The PDK used here is IHP SG13G2 with a modified .lib file: the timing, capacitance and power values were changed, while the .lef, .gds and wire RC files are unchanged. All results below are for the modified .lib, and differ from what the original PDK gives.

--- src/rtl/i2c_init_sequencer.sv ---
`default_nettype none
// +----------------------------------------------------------------------------+
// | Module   : i2c_init_sequencer                                              |
// | Purpose  : Power-up configuration sequencer. Holds the peripheral in reset |
// |            for INIT_DELAY cycles, then walks an external register-write    |
// |            table and issues byte commands (device address, register,      |
// |            value) to the I2C byte engine over a valid/ready handshake,     |
// |            waiting for each byte's response before issuing the next.      |
// |            A NACK is followed by a STOP, then either a retry of the entry  |
// |            or an abort.                                                    |
// | Option   : SEQ_RETRY_EN - when defined, a NACKed entry is restarted up to  |
// |            MAX_RETRY times before aborting; otherwise the first NACK       |
// |            aborts.                                                         |
// | Ports    : clk, rst (sync, active-low)                                     |
// |            start                - re-run table from DONE/ERROR             |
// |            tbl_addr/tbl_data    - table read (data one cycle after addr)  |
// |            cmd_valid/ready/op/byte - command to byte engine               |
// |            rsp_valid/rsp_ack    - per-command completion and ACK status    |
// |            periph_rst, busy, done, error, err_index, led_enable - status   |
// | Revision : 1.0 - initial release                                           |
// +----------------------------------------------------------------------------+
module i2c_init_sequencer #(
  parameter int         INIT_DELAY = 1000,
  parameter int         NUM_WRITES = 8,
  parameter int         IDX_W      = 4,
  parameter logic [6:0] DEV_ADDR   = 7'h48,
  parameter int         MAX_RETRY  = 3
) (
  input  logic             clk,
  input  logic             rst,
  input  logic             start,
  output logic [IDX_W-1:0] tbl_addr,
  input  logic [15:0]      tbl_data,
  output logic             cmd_valid,
  input  logic             cmd_ready,
  output logic [1:0]       cmd_op,
  output logic [7:0]       cmd_byte,
  input  logic             rsp_valid,
  input  logic             rsp_ack,
  output logic             periph_rst,
  output logic             busy,
  output logic             done,
  output logic             error,
  output logic [IDX_W-1:0] err_index,
  output logic             led_enable
);

  localparam int               c_CNT_W      = (INIT_DELAY < 2) ? 1 : $clog2(INIT_DELAY + 1);
  localparam logic [IDX_W-1:0] c_LAST_IDX   = IDX_W'(NUM_WRITES - 1);

  localparam logic [1:0]       c_OP_WRITE      = 2'b00;
  localparam logic [1:0]       c_OP_START      = 2'b01;
  localparam logic [1:0]       c_OP_WRITE_STOP = 2'b10;
  localparam logic [1:0]       c_OP_STOP       = 2'b11;

  typedef enum logic [3:0] {
    S_INIT_WAIT    = 4'd0,
    S_FETCH        = 4'd1,
    S_LATCH        = 4'd2,
    S_SEND_DEV     = 4'd3,
    S_SEND_REG     = 4'd4,
    S_SEND_DATA    = 4'd5,
    S_SEND_STOP    = 4'd6,
    S_WAIT_RSP     = 4'd7,
    S_RETRY_DECIDE = 4'd8,
    S_DONE         = 4'd9,
    S_ERROR        = 4'd10
  } t_state;

  t_state             r_state;
  t_state             w_next_state;
  logic [c_CNT_W-1:0] r_delay_cnt;
  logic [IDX_W-1:0]   r_index;
  logic [7:0]         r_reg_addr;
  logic [7:0]         r_value;
  // Op of the command in flight; tells WAIT_RSP which byte just completed.
  logic [1:0]         r_last_op;

`ifdef SEQ_RETRY_EN
  localparam int               c_RTY_W   = (MAX_RETRY < 1) ? 1 : $clog2(MAX_RETRY + 1);
  localparam logic [c_RTY_W-1:0] c_MAX_RTY = c_RTY_W'(MAX_RETRY);
  logic [c_RTY_W-1:0] r_retry;
`else
  logic w_unused_retry;
  assign w_unused_retry = (MAX_RETRY < 0);
`endif

  assign tbl_addr = r_index;

  // State register
  always_ff @(posedge clk) begin
    if (!rst) begin
      r_state <= S_INIT_WAIT;
    end else begin
      r_state <= w_next_state;
    end
  end

  // Next-state and command/status outputs
  always_comb begin
    w_next_state = r_state;
    cmd_valid    = 1'b0;
    cmd_op       = c_OP_WRITE;
    cmd_byte     = 8'h00;
    done         = 1'b0;
    error        = 1'b0;
    busy         = 1'b1;
    case (r_state)
      S_INIT_WAIT: begin
        if (r_delay_cnt <= c_CNT_W'(1)) w_next_state = S_FETCH;
      end
      S_FETCH: w_next_state = S_LATCH;
      S_LATCH: w_next_state = S_SEND_DEV;
      S_SEND_DEV: begin
        cmd_valid = 1'b1;
        cmd_op    = c_OP_START;
        cmd_byte  = {DEV_ADDR, 1'b0};
        if (cmd_ready) w_next_state = S_WAIT_RSP;
      end
      S_SEND_REG: begin
        cmd_valid = 1'b1;
        cmd_op    = c_OP_WRITE;
        cmd_byte  = r_reg_addr;
        if (cmd_ready) w_next_state = S_WAIT_RSP;
      end
      S_SEND_DATA: begin
        cmd_valid = 1'b1;
        cmd_op    = c_OP_WRITE_STOP;
        cmd_byte  = r_value;
        if (cmd_ready) w_next_state = S_WAIT_RSP;
      end
      S_SEND_STOP: begin
        cmd_valid = 1'b1;
        cmd_op    = c_OP_STOP;
        if (cmd_ready) w_next_state = S_WAIT_RSP;
      end
      S_WAIT_RSP: begin
        if (rsp_valid) begin
          // The STOP's own ACK bit carries no meaning.
          if (r_last_op == c_OP_STOP) begin
            w_next_state = S_RETRY_DECIDE;
          end else if (!rsp_ack) begin
            w_next_state = S_SEND_STOP;
          end else begin
            case (r_last_op)
              c_OP_START: w_next_state = S_SEND_REG;
              c_OP_WRITE: w_next_state = S_SEND_DATA;
              default:    w_next_state = (r_index == c_LAST_IDX) ? S_DONE : S_FETCH;
            endcase
          end
        end
      end
      S_RETRY_DECIDE: begin
`ifdef SEQ_RETRY_EN
        w_next_state = (r_retry < c_MAX_RTY) ? S_SEND_DEV : S_ERROR;
`else
        w_next_state = S_ERROR;
`endif
      end
      S_DONE: begin
        done = 1'b1;
        busy = 1'b0;
        if (start) w_next_state = S_FETCH;
      end
      S_ERROR: begin
        error = 1'b1;
        busy  = 1'b0;
        if (start) w_next_state = S_FETCH;
      end
      default: w_next_state = S_INIT_WAIT;
    endcase
  end

  assign led_enable = done;

  // Datapath registers
  always_ff @(posedge clk) begin
    if (!rst) begin
      r_delay_cnt <= c_CNT_W'(INIT_DELAY);
      periph_rst  <= 1'b1;
      r_index     <= '0;
      r_reg_addr  <= 8'h00;
      r_value     <= 8'h00;
      r_last_op   <= 2'b00;
      err_index   <= '0;
    end else begin
      case (r_state)
        S_INIT_WAIT: begin
          if (r_delay_cnt <= c_CNT_W'(1)) periph_rst <= 1'b0;
          else                            r_delay_cnt <= r_delay_cnt - c_CNT_W'(1);
        end
        S_LATCH: begin
          r_reg_addr <= tbl_data[15:8];
          r_value    <= tbl_data[7:0];
        end
        S_SEND_DEV, S_SEND_REG, S_SEND_DATA, S_SEND_STOP: begin
          if (cmd_ready) r_last_op <= cmd_op;
        end
        S_WAIT_RSP: begin
          if (rsp_valid && rsp_ack && (r_last_op == c_OP_WRITE_STOP) &&
              (r_index != c_LAST_IDX)) begin
            r_index <= r_index + IDX_W'(1);
          end
        end
        S_DONE, S_ERROR: begin
          if (start) r_index <= '0;
        end
        default: ;
      endcase
      if ((r_state == S_RETRY_DECIDE) && (w_next_state == S_ERROR)) begin
        err_index <= r_index;
      end
    end
  end

`ifdef SEQ_RETRY_EN
  // Every path into FETCH begins a fresh entry, so the retry budget restarts there.
  always_ff @(posedge clk) begin
    if (!rst) begin
      r_retry <= '0;
    end else if (w_next_state == S_FETCH) begin
      r_retry <= '0;
    end else if ((r_state == S_RETRY_DECIDE) && (r_retry < c_MAX_RTY)) begin
      r_retry <= r_retry + c_RTY_W'(1);
    end
  end
`endif

endmodule
`default_nettype wire

--- config.mk ---
export PLATFORM = ihp-sg13g2
export DESIGN_NAME = i2c_init_sequencer
export DESIGN_NICKNAME = d
export VERILOG_FILES = /design/src/rtl/i2c_init_sequencer.sv
export SDC_FILE = /design/constraint.sdc
export NUM_CORES = 1
export LEC_CHECK = 0
export CORE_UTILIZATION = 50
export DETAILED_ROUTE_END_ITERATION = 16
export DONT_BUFFER_PORTS = 1
export LIB_FILES = /design/modified/sg13g2_stdcell_typ_1p20V_25C.lib
export PLACE_DENSITY_LB_ADDON = 0.25
export SYNTH_ARGS = -nofsm -noshare
export SYNTH_HDL_FRONTEND = slang
export SYNTH_SLANG_ARGS = --single-unit
export TNS_END_PERCENT = 1
--- constraint.sdc ---
create_clock -name clk -period 1 [get_ports clk]
set_clock_uncertainty 0.1 [all_clocks]
set_input_delay 0.2 -clock clk [delete_from_list [all_inputs] [get_ports clk]]
set_output_delay 0.2 -clock clk [all_outputs]
set_load 0.02 [all_outputs]
--- ihp-sg13g2_excerpts/config.mk ---
# Excerpt of ihp-sg13g2/config.mk
# The design's config.mk overrides what is set with ?=.
export DONT_USE_CELLS += \
sg13g2_lgcp_1 \
sg13g2_sighold \
sg13g2_slgcp_1 \
sg13g2_dfrbp_2
export CORE_MARGIN ?= 17.5
export PLACE_DENSITY ?= 0.65
export MIN_ROUTING_LAYER    ?= Metal2
export MAX_ROUTING_LAYER    ?= Metal5
--- ihp-sg13g2_excerpts/tech.lef ---
# Excerpt of ihp-sg13g2/lef/sg13g2_tech.lef
LAYER Metal2
  TYPE ROUTING ;
  DIRECTION VERTICAL ;
  PITCH 0.48 ;
  WIDTH 0.20 ;
END Metal2
LAYER Metal3
  TYPE ROUTING ;
  DIRECTION HORIZONTAL ;
  PITCH 0.42 ;
  WIDTH 0.20 ;
END Metal3
LAYER Metal4
  TYPE ROUTING ;
  DIRECTION VERTICAL ;
  PITCH 0.48 ;
  WIDTH 0.20 ;
END Metal4
LAYER Metal5
  TYPE ROUTING ;
  DIRECTION HORIZONTAL ;
  PITCH 0.42 ;
  WIDTH 0.20 ;
END Metal5
# Excerpt of ihp-sg13g2/lef/sg13g2_stdcell.lef
SITE CoreSite
  CLASS CORE ;
  SIZE 0.48 BY 3.78 ;
END CoreSite
--- ihp-sg13g2_excerpts/setRC.tcl ---
# Excerpt of ihp-sg13g2/setRC.tcl
# kohm/um and pF/um, for estimates until the routed wires are extracted.
set_layer_rc -layer Metal2 -resistance 2.53519E-03 -capacitance 1.69121E-04
set_layer_rc -layer Metal3 -resistance 1.54329E-03 -capacitance 1.82832E-04
set_layer_rc -layer Metal4 -resistance 6.31424E-04 -capacitance 1.66454E-04
set_layer_rc -layer Metal5 -resistance 6.84051E-04 -capacitance 8.57431E-05
set_wire_rc -signal -resistance 2.07259E-03 -capacitance 1.73072E-04
set_wire_rc -clock -resistance 2.48603E-03 -capacitance 1.44812E-04
--- ihp-sg13g2_excerpts/modified/cells.lib ---
/* modified .lib: these are not the original PDK's values */
/* Excerpt of the modified library that the flow read. It holds, for a selection of cell families,
   the type with the most total area after synthesis of the first run. It also covers part of the
   worst setup path after synthesis of the first run. Some of that path's arcs have their delay
   table, with only the index points near the path's slews and loads. Of an arc's conditions, only
   those that set its delay on the path are kept. The other tables are samples, cut to their first
   index points. Other cells, attributes and tables are omitted. */
/* /design/modified/sg13g2_stdcell_typ_1p20V_25C.lib (modified) */
library (sg13g2_stdcell_typ_1p20V_25C) {
  delay_model : table_lookup;
  capacitive_load_unit (1,pf);
  leakage_power_unit : "1pW";
  time_unit : "1ns";
  voltage_unit : "1V";
  nom_voltage : 1.2;
  power_lut_template (POWER_7x7ds1) {
    variable_1 : input_transition_time;
    variable_2 : total_output_net_capacitance;
  }
  lu_table_template (TIMING_DELAY_7x7ds1) {
    variable_1 : input_net_transition;
    variable_2 : total_output_net_capacitance;
  }
  power_lut_template (passive_POWER_7x1ds1) {
    variable_1 : input_transition_time;
  }
  cell (sg13g2_a21oi_1) {
    area : 9.072;
    cell_leakage_power : 170.571;
    pin (Y) {
      direction : "output";
      function : "!((A1*A2)+B1)";
      max_capacitance : 0.3;
      timing () {
        related_pin : "A1";
        timing_sense : negative_unate;
        timing_type : combinational;
        cell_rise (TIMING_DELAY_7x7ds1) {
          index_1 ("0.0186, 0.0966, 0.174");
          index_2 ("0.001, 0.0234, 0.039");
          values ( \
            "0.0309607, 0.117944, 0.177366", \
            "0.0479475, 0.139367, 0.199069", \
            "0.0572462, 0.157378, 0.21784" \
          );
        }
      }
    }
    pin (A1) {
      direction : "input";
      capacitance : 0.00250155;
      rise_capacitance : 0.00247831;
      fall_capacitance : 0.00252479;
    }
    pin (A2) {
      direction : "input";
      capacitance : 0.00253108;
      rise_capacitance : 0.00256953;
      fall_capacitance : 0.00249262;
    }
    pin (B1) {
      direction : "input";
      capacitance : 0.00238898;
      rise_capacitance : 0.0024475;
      fall_capacitance : 0.00233047;
    }
  }
  cell (sg13g2_and2_1) {
    area : 9.072;
    cell_leakage_power : 196.782;
    pin (X) {
      direction : "output";
      function : "(A*B)";
      max_capacitance : 0.3;
      timing () {
        related_pin : "A";
        timing_sense : positive_unate;
        timing_type : combinational;
        cell_rise (TIMING_DELAY_7x7ds1) {
          index_1 ("0.0186, 0.0966");
          index_2 ("0.001, 0.0234, 0.039");
          values ( \
            "0.0424304, 0.0864525, 0.114422", \
            "0.0630318, 0.107677, 0.135598" \
          );
        }
      }
      internal_power () {
        related_pin : "B";
        rise_power (POWER_7x7ds1) {
          index_1 ("0.0186, 0.0966");
          index_2 ("0.001, 0.0234");
          values ( \
            "0.00707219, 0.00743644", \
            "0.00684907, 0.00717514" \
          );
        }
      }
    }
    pin (A) {
      direction : "input";
      capacitance : 0.00312735;
      rise_capacitance : 0.00312958;
      fall_capacitance : 0.00312511;
    }
    pin (B) {
      direction : "input";
      capacitance : 0.00311943;
      rise_capacitance : 0.00318508;
      fall_capacitance : 0.00305377;
    }
  }
  cell (sg13g2_buf_16) {
    area : 45.36;
    cell_leakage_power : 2479.85;
    pin (X) {
      direction : "output";
      function : "A";
      max_capacitance : 4.8;
    }
    pin (A) {
      direction : "input";
      capacitance : 0.0160269;
      rise_capacitance : 0.0162957;
      fall_capacitance : 0.0157582;
    }
  }
  cell (sg13g2_buf_2) {
    area : 9.072;
    pin (X) {
      direction : "output";
      function : "A";
      max_capacitance : 0.6;
      timing () {
        related_pin : "A";
        timing_sense : positive_unate;
        timing_type : combinational;
        cell_fall (TIMING_DELAY_7x7ds1) {
          index_1 ("0.0186, 0.0966, 0.174");
          index_2 ("0.001, 0.0468");
          values ( \
            "0.0451753, 0.0907003", \
            "0.0720232, 0.11851", \
            "0.0896747, 0.137571" \
          );
        }
      }
    }
    pin (A) {
      direction : "input";
      capacitance : 0.0024621;
      rise_capacitance : 0.00250322;
      fall_capacitance : 0.00242099;
    }
  }
  cell (sg13g2_dfrbpq_1) {
    area : 48.9888;
    cell_leakage_power : 668.776;
    pin (Q) {
      direction : "output";
      function : "IQ";
      max_capacitance : 0.3;
      timing () {
        related_pin : "CLK";
        timing_sense : non_unate;
        timing_type : rising_edge;
        cell_fall (TIMING_DELAY_7x7ds1) {
          index_1 ("0.0186, 0.0966");
          index_2 ("0.0234, 0.039");
          values ( \
            "0.236303, 0.275416", \
            "0.278944, 0.318211" \
          );
        }
      }
    }
    pin (CLK) {
      direction : "input";
      capacitance : 0.00243732;
      rise_capacitance : 0.00261303;
      fall_capacitance : 0.00223232;
      internal_power () {
        rise_power (passive_POWER_7x1ds1) {
          index_1 ("0.0186, 0.0966, 0.174");
          values ( \
            "0.012041, 0.0116199, 0.0116487" \
          );
        }
      }
    }
    pin (D) {
      direction : "input";
      capacitance : 0.00124927;
      rise_capacitance : 0.00124039;
      fall_capacitance : 0.00125815;
    }
    pin (RESET_B) {
      direction : "input";
      capacitance : 0.00447626;
      rise_capacitance : 0.004485;
      fall_capacitance : 0.00446897;
    }
    ff (IQ,IQN) {
      clear : "RESET_B'";
      clocked_on : "CLK";
      next_state : "D";
    }
  }
  cell (sg13g2_inv_1) {
    area : 5.4432;
    cell_leakage_power : 114.666;
    pin (Y) {
      direction : "output";
      function : "!(A)";
      max_capacitance : 0.3;
      timing () {
        related_pin : "A";
        timing_sense : negative_unate;
        timing_type : combinational;
        cell_rise (TIMING_DELAY_7x7ds1) {
          index_1 ("0.0186, 0.0966, 0.174");
          index_2 ("0.001, 0.0234");
          values ( \
            "0.0195365, 0.0806521", \
            "0.0378417, 0.12101", \
            "0.0469863, 0.152978" \
          );
        }
      }
    }
    pin (A) {
      direction : "input";
      capacitance : 0.00246601;
      rise_capacitance : 0.00251051;
      fall_capacitance : 0.00242151;
    }
  }
  cell (sg13g2_mux2_1) {
    area : 18.144;
    cell_leakage_power : 480.361;
    pin (X) {
      direction : "output";
      function : "(!S*A0)+(S*A1)";
      max_capacitance : 0.3;
      timing () {
        related_pin : "S";
        timing_sense : negative_unate;
        timing_type : combinational;
        when : "(A0 * !A1)";
        cell_fall (TIMING_DELAY_7x7ds1) {
          index_1 ("0.0186, 0.0966");
          index_2 ("0.001, 0.0234, 0.039");
          values ( \
            "0.139993, 0.206731, 0.243219", \
            "0.173712, 0.240377, 0.276988" \
          );
        }
      }
      internal_power () {
        related_pin : "S";
        rise_power (POWER_7x7ds1) {
          index_1 ("0.0186, 0.0966");
          index_2 ("0.001, 0.0234, 0.039");
          values ( \
            "0.00925831, 0.00964652, 0.00967457", \
            "0.00916514, 0.00953366, 0.00959323" \
          );
        }
      }
    }
    pin (A0) {
      direction : "input";
      capacitance : 0.00264152;
      rise_capacitance : 0.00268186;
      fall_capacitance : 0.00260118;
    }
    pin (A1) {
      direction : "input";
      capacitance : 0.00274038;
      rise_capacitance : 0.00278056;
      fall_capacitance : 0.0027002;
    }
    pin (S) {
      direction : "input";
      capacitance : 0.00479779;
      rise_capacitance : 0.00484176;
      fall_capacitance : 0.00475383;
    }
  }
  cell (sg13g2_nand3_1) {
    area : 9.072;
    cell_leakage_power : 95.9033;
    pin (Y) {
      direction : "output";
      function : "!(A*B*C)";
      max_capacitance : 0.3;
      timing () {
        related_pin : "A";
        timing_sense : negative_unate;
        timing_type : combinational;
        cell_rise (TIMING_DELAY_7x7ds1) {
          index_1 ("0.0186, 0.0966");
          index_2 ("0.001, 0.0234");
          values ( \
            "0.0233129, 0.0813424", \
            "0.0448577, 0.120455" \
          );
        }
      }
    }
    pin (A) {
      direction : "input";
      capacitance : 0.00293737;
      rise_capacitance : 0.00297405;
      fall_capacitance : 0.00290068;
    }
    pin (B) {
      direction : "input";
      capacitance : 0.00306968;
      rise_capacitance : 0.00317721;
      fall_capacitance : 0.00296215;
    }
    pin (C) {
      direction : "input";
      capacitance : 0.00303875;
      rise_capacitance : 0.00316226;
      fall_capacitance : 0.00291525;
    }
  }
  cell (sg13g2_nor2_1) {
    area : 7.2576;
    cell_leakage_power : 79.6066;
    pin (Y) {
      direction : "output";
      function : "!(A+B)";
      max_capacitance : 0.3;
    }
    pin (A) {
      direction : "input";
      capacitance : 0.00258458;
      rise_capacitance : 0.00256035;
      fall_capacitance : 0.0026088;
    }
    pin (B) {
      direction : "input";
      capacitance : 0.0024812;
      rise_capacitance : 0.00254385;
      fall_capacitance : 0.00241854;
    }
  }
  cell (sg13g2_nor3_2) {
    area : 16.3296;
    pin (Y) {
      direction : "output";
      function : "!(A+B+C)";
      max_capacitance : 0.6;
      timing () {
        related_pin : "C";
        timing_sense : negative_unate;
        timing_type : combinational;
        cell_rise (TIMING_DELAY_7x7ds1) {
          index_1 ("0.0186, 0.0966");
          index_2 ("0.001, 0.0468");
          values ( \
            "0.0402792, 0.220568", \
            "0.0604888, 0.24607" \
          );
        }
      }
    }
    pin (A) {
      direction : "input";
      capacitance : 0.00489574;
      rise_capacitance : 0.00483982;
      fall_capacitance : 0.00495165;
    }
    pin (B) {
      direction : "input";
      capacitance : 0.00488903;
      rise_capacitance : 0.00488763;
      fall_capacitance : 0.00489042;
    }
    pin (C) {
      direction : "input";
      capacitance : 0.00473607;
      rise_capacitance : 0.00488168;
      fall_capacitance : 0.00459046;
    }
  }
  cell (sg13g2_o21ai_1) {
    area : 9.072;
    cell_leakage_power : 219.087;
    pin (Y) {
      direction : "output";
      function : "!((A1+A2)*B1)";
      max_capacitance : 0.3;
      timing () {
        related_pin : "A1";
        timing_sense : negative_unate;
        timing_type : combinational;
        cell_rise (TIMING_DELAY_7x7ds1) {
          index_1 ("0.0186, 0.0966, 0.174");
          index_2 ("0.001, 0.0234");
          values ( \
            "0.046789, 0.156539", \
            "0.0667438, 0.179222", \
            "0.0797188, 0.198635" \
          );
        }
      }
    }
    pin (A1) {
      direction : "input";
      capacitance : 0.00310183;
      rise_capacitance : 0.00318705;
      fall_capacitance : 0.00301661;
    }
    pin (A2) {
      direction : "input";
      capacitance : 0.00307335;
      rise_capacitance : 0.00324534;
      fall_capacitance : 0.00290137;
    }
    pin (B1) {
      direction : "input";
      capacitance : 0.00295286;
      rise_capacitance : 0.00303565;
      fall_capacitance : 0.00287007;
    }
  }
  cell (sg13g2_or4_1) {
    area : 14.5152;
    cell_leakage_power : 145.208;
    pin (X) {
      direction : "output";
      function : "(A+B+C+D)";
      max_capacitance : 0.3;
      timing () {
        related_pin : "B";
        timing_sense : positive_unate;
        timing_type : combinational;
        cell_fall (TIMING_DELAY_7x7ds1) {
          index_1 ("0.0966, 0.174, 0.3294");
          index_2 ("0.001, 0.0234");
          values ( \
            "0.124711, 0.176965", \
            "0.136594, 0.189214", \
            "0.155032, 0.209419" \
          );
        }
      }
      timing () {
        related_pin : "D";
        timing_sense : positive_unate;
        timing_type : combinational;
        cell_fall (TIMING_DELAY_7x7ds1) {
          index_1 ("0.0186, 0.0966");
          index_2 ("0.001, 0.0234");
          values ( \
            "0.0844302, 0.136463", \
            "0.0999456, 0.152191" \
          );
        }
      }
    }
    pin (A) {
      direction : "input";
      capacitance : 0.00253609;
      rise_capacitance : 0.002549;
      fall_capacitance : 0.00252319;
    }
    pin (B) {
      direction : "input";
      capacitance : 0.00244721;
      rise_capacitance : 0.00248161;
      fall_capacitance : 0.00241282;
    }
    pin (C) {
      direction : "input";
      capacitance : 0.0024151;
      rise_capacitance : 0.00246506;
      fall_capacitance : 0.00236515;
    }
    pin (D) {
      direction : "input";
      capacitance : 0.00233464;
      rise_capacitance : 0.00243684;
      fall_capacitance : 0.00223245;
    }
  }
  cell (sg13g2_tiehi) {
    area : 7.2576;
    cell_leakage_power : 67.9373;
    pin (L_HI) {
      direction : "output";
      function : "1";
    }
  }
  cell (sg13g2_xnor2_1) {
    area : 14.5152;
    cell_leakage_power : 381.743;
    pin (Y) {
      direction : "output";
      function : "!(A^B)";
      max_capacitance : 0.3;
      timing () {
        related_pin : "A";
        timing_sense : non_unate;
        timing_type : combinational;
        cell_rise (TIMING_DELAY_7x7ds1) {
          index_1 ("0.0186, 0.0966, 0.174");
          index_2 ("0.001, 0.0234");
          values ( \
            "0.041885, 0.14354", \
            "0.0630921, 0.168309", \
            "0.0762663, 0.189703" \
          );
        }
      }
    }
    pin (A) {
      direction : "input";
      capacitance : 0.00590288;
      rise_capacitance : 0.00593773;
      fall_capacitance : 0.00586803;
    }
    pin (B) {
      direction : "input";
      capacitance : 0.00534273;
      rise_capacitance : 0.00536509;
      fall_capacitance : 0.00532036;
    }
  }
}
Results with the modified .lib:
# Use of the excerpt's cells after synthesis of the first run
[synth_cell_usage] cell="dfrbpq_1" count=41 area_um2=2008.5
[synth_cell_usage] cell="mux2_1" count=23 area_um2=417.3
[synth_cell_usage] cell="and2_1" count=32 area_um2=290.3
[synth_cell_usage] cell="a21oi_1" count=20 area_um2=181.4
[synth_cell_usage] cell="o21ai_1" count=14 area_um2=127.0
[synth_cell_usage] cell="nand3_1" count=12 area_um2=108.9
[synth_cell_usage] cell="nor2_1" count=13 area_um2=94.3
[synth_cell_usage] cell="buf_16" count=2 area_um2=90.7
[synth_cell_usage] cell="or4_1" count=6 area_um2=87.1
[synth_cell_usage] cell="inv_1" count=9 area_um2=49.0
[synth_cell_usage] cell="buf_2" count=4 area_um2=36.3
[synth_cell_usage] cell="nor3_2" count=1 area_um2=16.3
[synth_cell_usage] cell="xnor2_1" count=1 area_um2=14.5
[synth_cell_usage] cell="tiehi" count=1 area_um2=7.3
[synth_cell_usage] cell="types not in the excerpt (22)" count=78 area_um2=825.5
[synth_cell_usage] cell="all cells" count=257 area_um2=4354.5

# Slew, load and delay along the worst setup path after synthesis of the first run
# No wires, ideal clock.
[synth_launch] path_kind="reg-to-reg" launch_clk_at_ns=0.0000
[synth_path_arcs] cell="dfrbpq_1" arc="CLK -> Q" edges="rise -> fall" in_slew_ns=0.0000 fanout=4 load_cap_pF=0.0259 cell_delay_ns=0.2324
[synth_path_arcs] cell="or4_1" arc="B -> X" edges="fall -> fall" in_slew_ns=0.0973 fanout=1 load_cap_pF=0.0024 cell_delay_ns=0.1281
[synth_path_arcs] cell="buf_2" arc="A -> X" edges="fall -> fall" in_slew_ns=0.0242 fanout=8 load_cap_pF=0.0222 cell_delay_ns=0.0682
[synth_path_arcs] cell="or4_1" arc="D -> X" edges="fall -> fall" in_slew_ns=0.0344 fanout=1 load_cap_pF=0.0024 cell_delay_ns=0.0909
[synth_path_arcs] cell="buf_2" arc="A -> X" edges="fall -> fall" in_slew_ns=0.0242 fanout=7 load_cap_pF=0.0212 cell_delay_ns=0.0673
[synth_path_arcs] cell="nor3_2" arc="C -> Y" edges="fall -> rise" in_slew_ns=0.0334 fanout=1 load_cap_pF=0.0048 cell_delay_ns=0.0593
[synth_path_arcs] cell="mux2_1" arc="S -> X" edges="rise -> fall" in_slew_ns=0.0599 fanout=1 load_cap_pF=0.0013 cell_delay_ns=0.1586
[synth_capture] t_arrival_ns=0.8048 t_required_ns=0.7625 setup_slack_ns=-0.0423

Results with the modified .lib:
==> results of run 1 <==
-- through the flow --
step	cell area (µm²)	util (%)	setup slack [ns]	hold slack (ns)
2_1_floorplan	4678	-	-0.005731	0.1798
3_3_place_gp	4872	57.97	0.01224	0.1912
3_5_place_dp	4872	57.97	-0.02012	0.1943
4_1_cts	5276	62.78	-0.07893	0.02427
5_1_grt	5389	64.12	-0.1387	0.01342
6_report	5389	64.12	-0.09234	0.01802
-- worst reg2reg max path, delay by kind of cell, from the launching register on --
family	cells	stage delay, ns
compound gates	1	0.05
buf+inv	3	0.18
flops	1	0.23
simple gates	3	0.36
-- power by group --
part           internal (mW)  total (mW)  switching, mW
combinational          0.753        1.39          0.636
clock                  0.237       0.588          0.351
sequential              2.79        2.91          0.120
total                   3.78        4.88           1.11
-- layout make-up --
cell class                 instances  area, µm²
timing repair buffer              71      698.5
sequential                        41       2016
clock inverter                     7      38.10
multi-input combinational        190       2150
tie                               41      297.6
inverter                           9      58.06
fill                             444       3016
clock buffer                       9      130.6
-- sequential cells by signal, summed over array words and instances (netlist names) --
name and flops:
r_last_op 2, periph_rst 1, r_value 8, r_reg_addr 8, tbl_addr 4, err_index 4, r_state 4, r_delay_cnt 10
-- layout by cell type, fill, tap and decap left out, drive strengths merged, types with 6 or more instances in the layout --
cell    count
and2       32
tiehi      41
inv        16
nor3        7
mux2       23
buf        80
a21oi      20
nor2       14
o21ai      14
nand2b     12
nand2      10
nand3      12
a21o        6
dfrbpq     41
or4         6
-- cells in the mapped netlist (all sizes together) (2+ instances only) --
| library cell | number |
|---|---|
| nor2 | 14 |
| mux2 | 23 |
| nand2b | 12 |
| a21o | 6 |
| inv | 9 |
| or2 | 4 |
| buf | 16 |
| or4 | 6 |
| nand3 | 12 |
| a221oi | 2 |
| and3 | 4 |
| o21ai | 14 |
| nor3 | 7 |
| nor4 | 3 |
| nor2b | 5 |
| a21oi | 20 |
| nand4 | 5 |
| nand2 | 10 |
| nand3b | 5 |
| and2 | 32 |
| dfrbpq | 41 |
| a22oi | 2 |
-- routing by layer --
metal   global-route usage (%)  up-vias  wire, µm
Metal4                       0        0       371
Metal5                       0        -         0
Metal2                   18.63      914      4512
Metal3                   11.09       58      3589
Metal1                       -     1104         -
-- repair_timing --
action                     CTS  global route
hold buffers                 0             0
gates resized for setup     34            20
setup buffers               12             3
pin swaps                    5             9
setup endpoints to repair   29            52
hold endpoints to repair     0             0
-- cell families (layout without fill, tap and decap cells) --
group	after synthesis	count (layout)
buf+inv	25	96
other cells	1	41
flops	41	41
xor+xnor	2	2
mux	23	23
compound gates	44	44
simple gates	121	121
-- worst paths after layout --
kind              depth (start not counted)            from             end  slack (ns)
setup / recovery                          6      r_state[1]     cmd_byte[3]       -0.09
hold / removal                            1             rst    err_index[0]        0.02
setup reg to reg                          7      r_state[1]  r_delay_cnt[4]       -0.06
hold reg to reg                           2  r_delay_cnt[2]  r_delay_cnt[2]        0.20
==> impl_metrics.csv, run 1 <==
group,metric,value,unit
detailed_routing,vias,2076,
place,placed_cells_incl_taps,337,
grt,first_global_vias,2065,
place,port-buffer-count,0,
timing,unrepaired_setup_endpoints_after_global_routing,"true",
setup_path,end_kind,"output port",
floorplan,die-area,16470,µm²
grt,antenna_found_initial,0,
synth,synthDistinctLibCells,36,
setup_path,timing.critical_path.slowest_stage_cell,"sg13g2_dfrbpq_2",
detailed_routing,via_per_inst,5.641,
synth,synth_top_cell_area_share,46.13,%
finish,antennaDiodeCount,0,
timing,final-setup-viol-count,25,
detailed_routing,number_of_drc_violations_after_detailed_routing_iteration_0,98,
grt,grt_use_total,7.213,%
setup_path,cell_chain_critical_path,"buf_2 -> nor2b_2 -> nand2_2 -> buf_4 -> nor2_1 -> buf_2",
finish,number_of_nets_at_the_end_of_the_flow,385,
clock_network,clkTransAtPathRegs,0.03,ns
timing,pins_over_their_fanout_limit,0,
finish,finish.cell_count_without_fillers,368,
synth,yosys_most_used_dff,"sg13g2_dfrbpq_1",
synth,synth_warnings,1,
timing,period_share,109.2,%
detailed_routing,detail-route-antenna-nets,0,
setup_path,timing.critical_path.buf_inv,3,
place,place.gp.congestion,0.5001,
setup_path,worst_path_most_repeated_cell,"sg13g2_buf_2",
status,outcome,"finished, violations left",
power,fin_total_pwr,4.883,mW
place,hpwl_after_detailed_placement,6169,µm
grt,grt_start_max_net_pins,41,
clock_network,htreeDepth,3,
synth,synth.mux.area_fraction,9.583,%
synth,main_combinational_cell_family_by_area_after_synthesis,"simple AND/OR/NAND/NOR gates",
clock_network,cts_made_buffers,9,
detailed_routing,wl,8473,µm
floorplan,well_tap_count,0,
power,power.static_leakage,272.9,nW
setup_path,worstPathMaxFanout,6,
synth,synth_simple_gate_area_share,27.21,%
clock_network,tritoncts,"built",
timing,report.final.slew_viol_count,0,
detailed_routing,dr.pass1.iters,4,
floorplan,std_cell_rows,24,
synth,yosys.area.top_type,"sg13g2_dfrbpq_1",
clock_network,clkLatencyLatePin,0.16,ns
grt,grt.overflow.total,0,
floorplan,core_area,8404,µm²
synth,synth_area_leaders,"sg13g2_dfrbpq_1 (46%), sg13g2_mux2_1 (9.6%), sg13g2_and2_1 (6.7%)",
clock_network,clkSinkCount,41,
power,worst_ir_drop_vdd,0.007379,V
finish,post_route_cells_drive_above_1_share,20.11,%
timing,max_clock_freq,915.5,MHz
power,power-per-cell-area,906.1,nW/µm²
synth,post_synth_xor_area_fraction,0.6667,%
clock_network,cts.path.max_buffers,2,
status,violated_checks,"negative setup slack",
synth,syn-mean-instance-area,16.94,µm²
timing,slew_at_the_pin_closest_to_its_max_slew_limit,0.1797,ns
clock_network,root_cell_of_the_clock_tree,"sg13g2_buf_4",
flow_run,maxCapViolations,0,
synth,synth-compound-area-share,9.998,%
setup_path,path_class,"flop to output port",
detailed_routing,detail_route.wl_per_cell,23.02,µm
grt,first_pass_grt_wire_length,12970,µm
synth,post_synth_inst_count,257,
setup_path,critical-path-max-stage-delay,0.23,ns
setup_path,cp_top_family,"flip-flops",
floorplan,starting_utilization_of_the_core_area,51.81,%
timing,fin_ws,-0.09234,ns
floorplan,die_y_extent,128.3,µm
timing,worst_slew_margin_relative_to_its_limit,92.83,%
timing,fin_tns_setup,-1.287,ns
setup_path,worst_setup_path_start_kind,"flop",
timing,period_minus_slack,1.092,ns
synth,synth_sequential_area_ratio,46.13,%
synth,synthesis.area,4355,µm²
floorplan,num_io_pins,46,
setup_path,crit_arrival,0.79,ns
synth,ys_ff_latch,41,
timing,hold_viol_final,0,
finish,syn2layout_area_growth,23.75,%
setup_path,required,0.70,ns
detailed_routing,drc,0,
floorplan,die_x,128.3,µm
hold_path,min_path_type,"input port to flop",
Power figures use the tool's default switching activity.
==> run 2, diff against run 1 <==
CELL_PAD_IN_SITES_DETAIL_PLACEMENT = 1   (was unset)
CELL_PAD_IN_SITES_GLOBAL_PLACEMENT = 2   (was unset)
CORE_UTILIZATION = 37   (was 50)
RECOVER_POWER = 100   (was unset)
Results with the modified .lib:
==> run 2 against run 1 <==
Compared with the run above:
- via count down 4.4%
- flip-flop and latch count did not move
- first-iteration DRC count decreased by 19%
- power up 0.91%
- hold slack got worse by 0.010 ns
- routed wire length up 6.4%
- highest routed layer unchanged
- core utilization fell by 17 points
- the run still ends with negative setup slack unresolved
- count of clock-buffer cells in the layout did not move
- critical path depth did not move
- sequential share of layout area increased by 0.36 points
==> impl_metrics.csv, run 2 (synthesized netlist as in run 1, its figures left out) <==
group,metric,value,unit
timing,final-setup-viol-count,19,
floorplan,well_tap_count,0,
setup_path,setup_slack_on_the_worst_flop_to_flop_path,-0.07,ns
timing,worst_slew_margin_relative_to_its_limit,94.52,%
finish,finish.cell_count_without_fillers,361,
timing,report.final.slew_viol_count,0,
clock_network,root_cell_of_the_clock_tree,"sg13g2_buf_4",
timing,pins_over_their_fanout_limit,0,
setup_path,required,0.70,ns
detailed_routing,route.layer.metal2.wl,5064,µm
setup_path,r2r_start,"r_state[1]",
setup_path,timing.critical_path.slowest_stage_cell,"sg13g2_dfrbpq_2",
grt,grt_start_max_net_pins,41,
detailed_routing,metal4_length,48,µm
clock_network,htreeDepth,3,
status,violated_checks,"negative setup slack",
setup_path,timing.critical_path.buf_inv,2,
grt,grt.overflow.total,0,
power,power.static_leakage,461.2,nW
floorplan,num_io_pins,46,
setup_path,timing.critical_path.from,"r_state[2]",
floorplan,starting_utilization_of_the_core_area,38.10,%
timing,max_clock_freq,918.5,MHz
floorplan,die-area,20590,µm²
power,share_seq_of_total_power,58.8,%
finish,syn2layout_area_growth,22.58,%
finish,post_route_cells_drive_above_1_share,20.22,%
power,worst_ir_drop_vdd,0.01071,V
setup_path,crit_cells,6,
clock_network,tritoncts,"built",
power,p_switching,1.128,mW
power,sw_frac_of_total,22.90,%
detailed_routing,number_of_drc_violations_after_detailed_routing_iteration_0,79,
place,hpwl_after_detailed_placement,6757,µm
timing,period_share,108.9,%
finish,regArea,2016,µm²
hold_path,hold_start,"rst",
place,placed_cells_incl_taps,339,
clock_network,cts.path.max_buffers,2,
power,cell_internal_pwr,3.798,mW
clock_network,clkTransAtPathRegs,0.03,ns
power,fin_total_pwr,4.927,mW
timing,final.hold.worst_slack,0.007589,ns
setup_path,end_kind,"output port",
clock_network,clkSinkCount,41,
detailed_routing,dr.pass1.iters,4,
setup_path,cp_top_family,"flip-flops",
setup_path,crit_arrival,0.79,ns
place,place.gp.congestion,0.4923,
finish,fin_area,5338,µm²
grt,grt_use_total,6.321,%
place,placement.cell_area,4933,µm²
flow_run,maxCapViolations,0,
detailed_routing,wl,9018,µm
grt,first_global_vias,2214,
finish,largest_reg_flops,10,
setup_path,worst_setup_path_start_kind,"flop",
timing,unrepaired_setup_endpoints_after_global_routing,"true",
setup_path,critical-path-max-stage-delay,0.23,ns
setup_path,worst_path_most_repeated_cell,"sg13g2_buf_2",
floorplan,die_y_extent,143.5,µm
finish,antennaDiodeCount,0,
setup_path,crit_path_end,"cmd_byte[4]",
finish,most-common-layout-cells,"sg13g2_tiehi (41), sg13g2_dfrbpq_1 (37), sg13g2_and2_1 (31)",
grt,first_pass_grt_wire_length,14140,µm
timing,fin_ws,-0.08878,ns
place,port-buffer-count,0,
timing,period_minus_slack,1.089,ns
power,power-per-cell-area,923.0,nW/µm²
detailed_routing,detail-route-antenna-nets,0,
setup_path,worst_r2r_endpoint,"r_delay_cnt[7]",
floorplan,core_area,11430,µm²
timing,hold_viol_final,0,
finish,biggestRegsByFlops,"r_delay_cnt x10, r_reg_addr x8, r_value x8",
finish,commonest_non_fill_non_tap_cell_in_the_layout,"sg13g2_tiehi",
detailed_routing,drc,0,
grt,antenna_found_initial,0,
clock_network,clkLatencyLatePin,0.16,ns
detailed_routing,vias,1984,
setup_path,path_class,"flop to output port",
status,outcome,"finished, violations left",
setup_path,timing.reg2reg.worst_path_depth,6,
setup_path,worstPathMaxFanout,5,
hold_path,min_path_type,"input port to flop",
detailed_routing,detail_route.wl_per_cell,24.98,µm
finish,number_of_nets_at_the_end_of_the_flow,378,
hold_path,min_delay_path_depth,1,
finish,layout.core_utilization,46.70,%
floorplan,std_cell_rows,28,
floorplan,die_x,143.5,µm
setup_path,cell_chain_critical_path,"nor2b_2 -> buf_2 -> and2_1 -> a22oi_1 -> nor2_1 -> buf_2",
power,clockPowerShare,12.3,%
finish,multiInputGateArea,2132,µm²
detailed_routing,via_per_inst,5.496,
power,proportion_of_power_drawn_by_combinational_gates,28.9,%
finish,register_with_the_highest_flop_count,"r_delay_cnt",
finish,fillerInstances,798,
timing,slew_at_the_pin_closest_to_its_max_slew_limit,0.1375,ns
detailed_routing,dr_wl_metal3,3905,µm
detailed_routing,highest_layer,"Metal4",
clock_network,cts_made_buffers,9,
## run 2: cell count changes in the layout (fill, tap and decap cells not counted), sizes merged
cell	change
buf	-7
## run 2: worst min-delay path by stage
stage | endpoint
final | r_reg_addr[0]
after CTS | r_last_op[1]
after detailed placement | err_index[2]
after floorplan | r_delay_cnt[2]
after global routing | r_last_op[1]
after global placement | r_last_op[1]
## run 2: power by group through the flow
stage,sequential (mW),combinational [mW],clock [mW]
4_1_cts,2.90,1.37,0.649
2_1_floorplan,2.90,1.06,0
3_5_place_dp,2.93,1.25,0
5_1_grt,2.92,1.58,0.709
3_3_place_gp,2.92,1.21,0
6_report,2.90,1.42,0.608
## run 2: area by class of cell
cell class	instances	area share (%)
clock buffers	9	2.447
flip-flops and latches	41	37.76
tie cells	41	5.574
inverters	9	1.020
repair buffers	64	12.54
clock inverters	7	0.7138
multi-input cells	190	39.94
## run 2: repair_timing
item / in CTS / in global routing
endpoints found under the hold margin: 0 / 0
pin swaps: 4 / 6
setup buffers: 6 / 0
hold buffers: 0 / 0
resized for setup: 28 / 16
gates cloned: 0 / 0
endpoints found under the setup margin: 29 / 52
## run 2: metal layers
| metal | track usage (%) | up-vias |
|---|---|---|
| Metal1 | - | 1090 |
| Metal2 | 15.97 | 882 |
| Metal3 | 9.991 | 12 |
| Metal4 | 0 | 0 |
| Metal5 | 0 | - |
## run 2: through the flow
stage	worst slack, ns	TNS, ns
after CTS	-0.1090	-1.360
after detailed placement	-0.01932	-0.03582
final	-0.08878	-1.015
after global placement	0.0005851	0
after global routing	-0.1628	-2.947
after floorplan	-0.005731	-0.005731
## run 2: worst register-to-register path, delay by kind of cell (launching register included)
family	cells	stage delay, ns
mux	1	0.18
flops	1	0.22
simple gates	3	0.33
buf+inv	2	0.10
==> run 3, diff against run 2 <==
PLACE_DENSITY_LB_ADDON = 0.1   (was 0.25)
Results with the modified .lib:
==> run 3 against run 2 <==
Compared with the run above:
- sequential power is essentially flat
- non-clock buffer count increased by 8
- clock power rose by 2%
- core utilization increased by 0.78 points
- setup slack got worse by 0.0058 ns
- via count is 1.3% higher
- critical endpoint is now cmd_byte[7]
- critical path type unchanged
- power grew 0.15%
- the run still ends with negative setup slack unresolved
- register-to-register slack hardly changed
- count of clock-buffer cells in the layout is the same
- sequential share of layout area down 0.62 points
==> impl_metrics.csv, run 3 (synthesized netlist as in run 1, its figures left out) <==
group,metric,value,unit
floorplan,die-area,20590,µm²
timing,fin_tns_setup,-1.331,ns
floorplan,well_tap_count,0,
timing,fin_ws,-0.09461,ns
place,place.gp.congestion,0.5021,
clock_network,root_cell_of_the_clock_tree,"sg13g2_buf_4",
clock_network,cts.path.max_buffers,2,
setup_path,r2r_start,"r_state[0]",
finish,antennaDiodeCount,0,
status,outcome,"finished, violations left",
setup_path,critical-path-max-stage-delay,0.23,ns
timing,final.hold.worst_slack,0.01211,ns
floorplan,die_x,143.5,µm
finish,largest_reg_flops,10,
detailed_routing,detail_route.wl_per_cell,24.44,µm
timing,period_share,109.5,%
finish,register_with_the_highest_flop_count,"r_delay_cnt",
hold_path,min_delay_path_depth,1,
power,worst_ir_drop_vdd,0.008828,V
clock_network,ctsHoldBuffers,0,
finish,number_of_nets_at_the_end_of_the_flow,386,
clock_network,cts_made_buffers,9,
place,port-buffer-count,0,
detailed_routing,drc,0,
hold_path,hold_start,"rst",
power,power.static_leakage,453.9,nW
detailed_routing,via_per_inst,5.447,
hold_path,hold_end,"r_value[1]",
timing,worst_slew_margin_relative_to_its_limit,93.05,%
finish,most-common-layout-cells,"sg13g2_tiehi (41), sg13g2_dfrbpq_1 (37), sg13g2_buf_1 (34)",
detailed_routing,vias,2010,
detailed_routing,wl,9020,µm
finish,commonest_non_fill_non_tap_cell_in_the_layout,"sg13g2_tiehi",
detailed_routing,dr.pass1.iters,4,
timing,period_minus_slack,1.095,ns
floorplan,core_area,11430,µm²
setup_path,required,0.70,ns
clock_network,clkSinkCount,41,
setup_path,worst_path_most_repeated_cell,"sg13g2_buf_8",
floorplan,num_io_pins,46,
setup_path,worstPathMaxFanout,7,
hold_path,min_path_type,"input port to flop",
setup_path,worst_setup_path_start_kind,"flop",
finish,biggestRegsByFlops,"r_delay_cnt x10, r_reg_addr x8, r_value x8",
clock_network,clkTransAtPathRegs,0.03,ns
clock_network,tritoncts,"built",
clock_network,htreeDepth,3,
timing,hold_viol_final,0,
setup_path,path_class,"flop to output port",
timing,final-setup-viol-count,24,
power,power-per-cell-area,909.2,nW/µm²
setup_path,worst_r2r_endpoint,"r_delay_cnt[4]",
setup_path,timing.reg2reg.worst_path_depth,8,
timing,pins_over_their_fanout_limit,0,
floorplan,starting_utilization_of_the_core_area,38.10,%
grt,grt.overflow.total,0,
grt,antenna_found_initial,0,
timing,slew_at_the_pin_closest_to_its_max_slew_limit,0.1742,ns
finish,post_route_cells_drive_above_1_share,20.60,%
setup_path,cell_chain_critical_path,"buf_2 -> inv_2 -> buf_8 -> and2_1 -> a22oi_1 -> nor2_2 -> buf_8",
grt,first_pass_grt_wire_length,13960,µm
status,violated_checks,"negative setup slack",
clock_network,clkLatencyLatePin,0.16,ns
timing,report.final.slew_viol_count,0,
grt,grt_start_max_net_pins,41,
finish,syn2layout_area_growth,24.62,%
grt,first_global_vias,2171,
timing,max_clock_freq,913.6,MHz
detailed_routing,number_of_drc_violations_after_detailed_routing_iteration_0,100,
floorplan,std_cell_rows,28,
place,hpwl_after_detailed_placement,6789,µm
floorplan,die_y_extent,143.5,µm
setup_path,crit_arrival,0.79,ns
timing,unrepaired_setup_endpoints_after_global_routing,"true",
setup_path,end_kind,"output port",
detailed_routing,detail-route-antenna-nets,0,
setup_path,setup_slack_on_the_worst_flop_to_flop_path,-0.08,ns
grt,grt_use_total,6.266,%
setup_path,timing.critical_path.slowest_stage_cell,"sg13g2_dfrbpq_2",
flow_run,maxCapViolations,0,
## run 3: cell types whose count changed in the layout (fill, tap and decap cells not counted), moves of 2 or more
cell             change
sg13g2_nor2_1        -5
sg13g2_nand2b_2      -2
sg13g2_buf_1         +7
sg13g2_nand2b_1      +2
sg13g2_nor2_2        +5
## run 3: how the worst max path moves through the flow
stage	end	from
final	cmd_byte[7]	r_state[0]
after floorplan	r_delay_cnt[7]	r_state[0]
after global placement	cmd_op[1]	r_state[2]
after detailed placement	cmd_byte[0]	r_state[2]
after CTS	cmd_byte[4]	r_state[0]
after global routing	cmd_op[1]	r_state[1]
## run 3: through the flow
stage                     setup slack [ns]  utilization (%)  power (mW)  area (µm²)  std cells
after floorplan                  -0.005731                -       3.963        4678        297
after global placement           -0.005006            42.97       4.096        4912        338
after detailed placement          -0.03095            42.97       4.126        4912        338
after CTS                          -0.1088            45.75       4.859        5229        360
after global routing               -0.1646            47.48       5.206        5427        369
final                             -0.09461            47.48       4.934        5427        369
## run 3: worst max-delay path: cells and delay by family, from the launching register on
family | cells | cell delay [ns]
AND/OR/NAND/NOR | 2 | 0.13
AO/OA/AOI/OAI | 1 | 0.05
buffers and inverters | 4 | 0.22
flip-flops | 1 | 0.23
## run 3: timing repair
item,CTS,global route
pin swaps,4,18
resized for setup,22,26
endpoints found under the setup margin,24,42
cloned,0,0
setup buffers,7,9
## run 3: where the power goes
part	total (mW)	internal [mW]	switching, mW
logic	1.42	0.781	0.636
registers	2.90	2.78	0.115
clock network	0.618	0.237	0.380
total	4.93	3.80	1.13
## run 3: cell type report
class	count	area, µm²
fillers	801	6004
multi-input cells	190	2143
flip-flops and latches	41	2016
repair buffers	72	749.3
tie cells	41	297.6
clock buffers	9	130.6
inverters	9	52.62
clock inverters	7	38.10
## run 3: layer usage
layer	GRT usage [%]	vias to the layer above	routed length (µm)
Metal1	-	1107	-
Metal2	15.56	889	4957
Metal3	10.11	14	3989
Metal4	0	0	74
Metal5	0	-	0
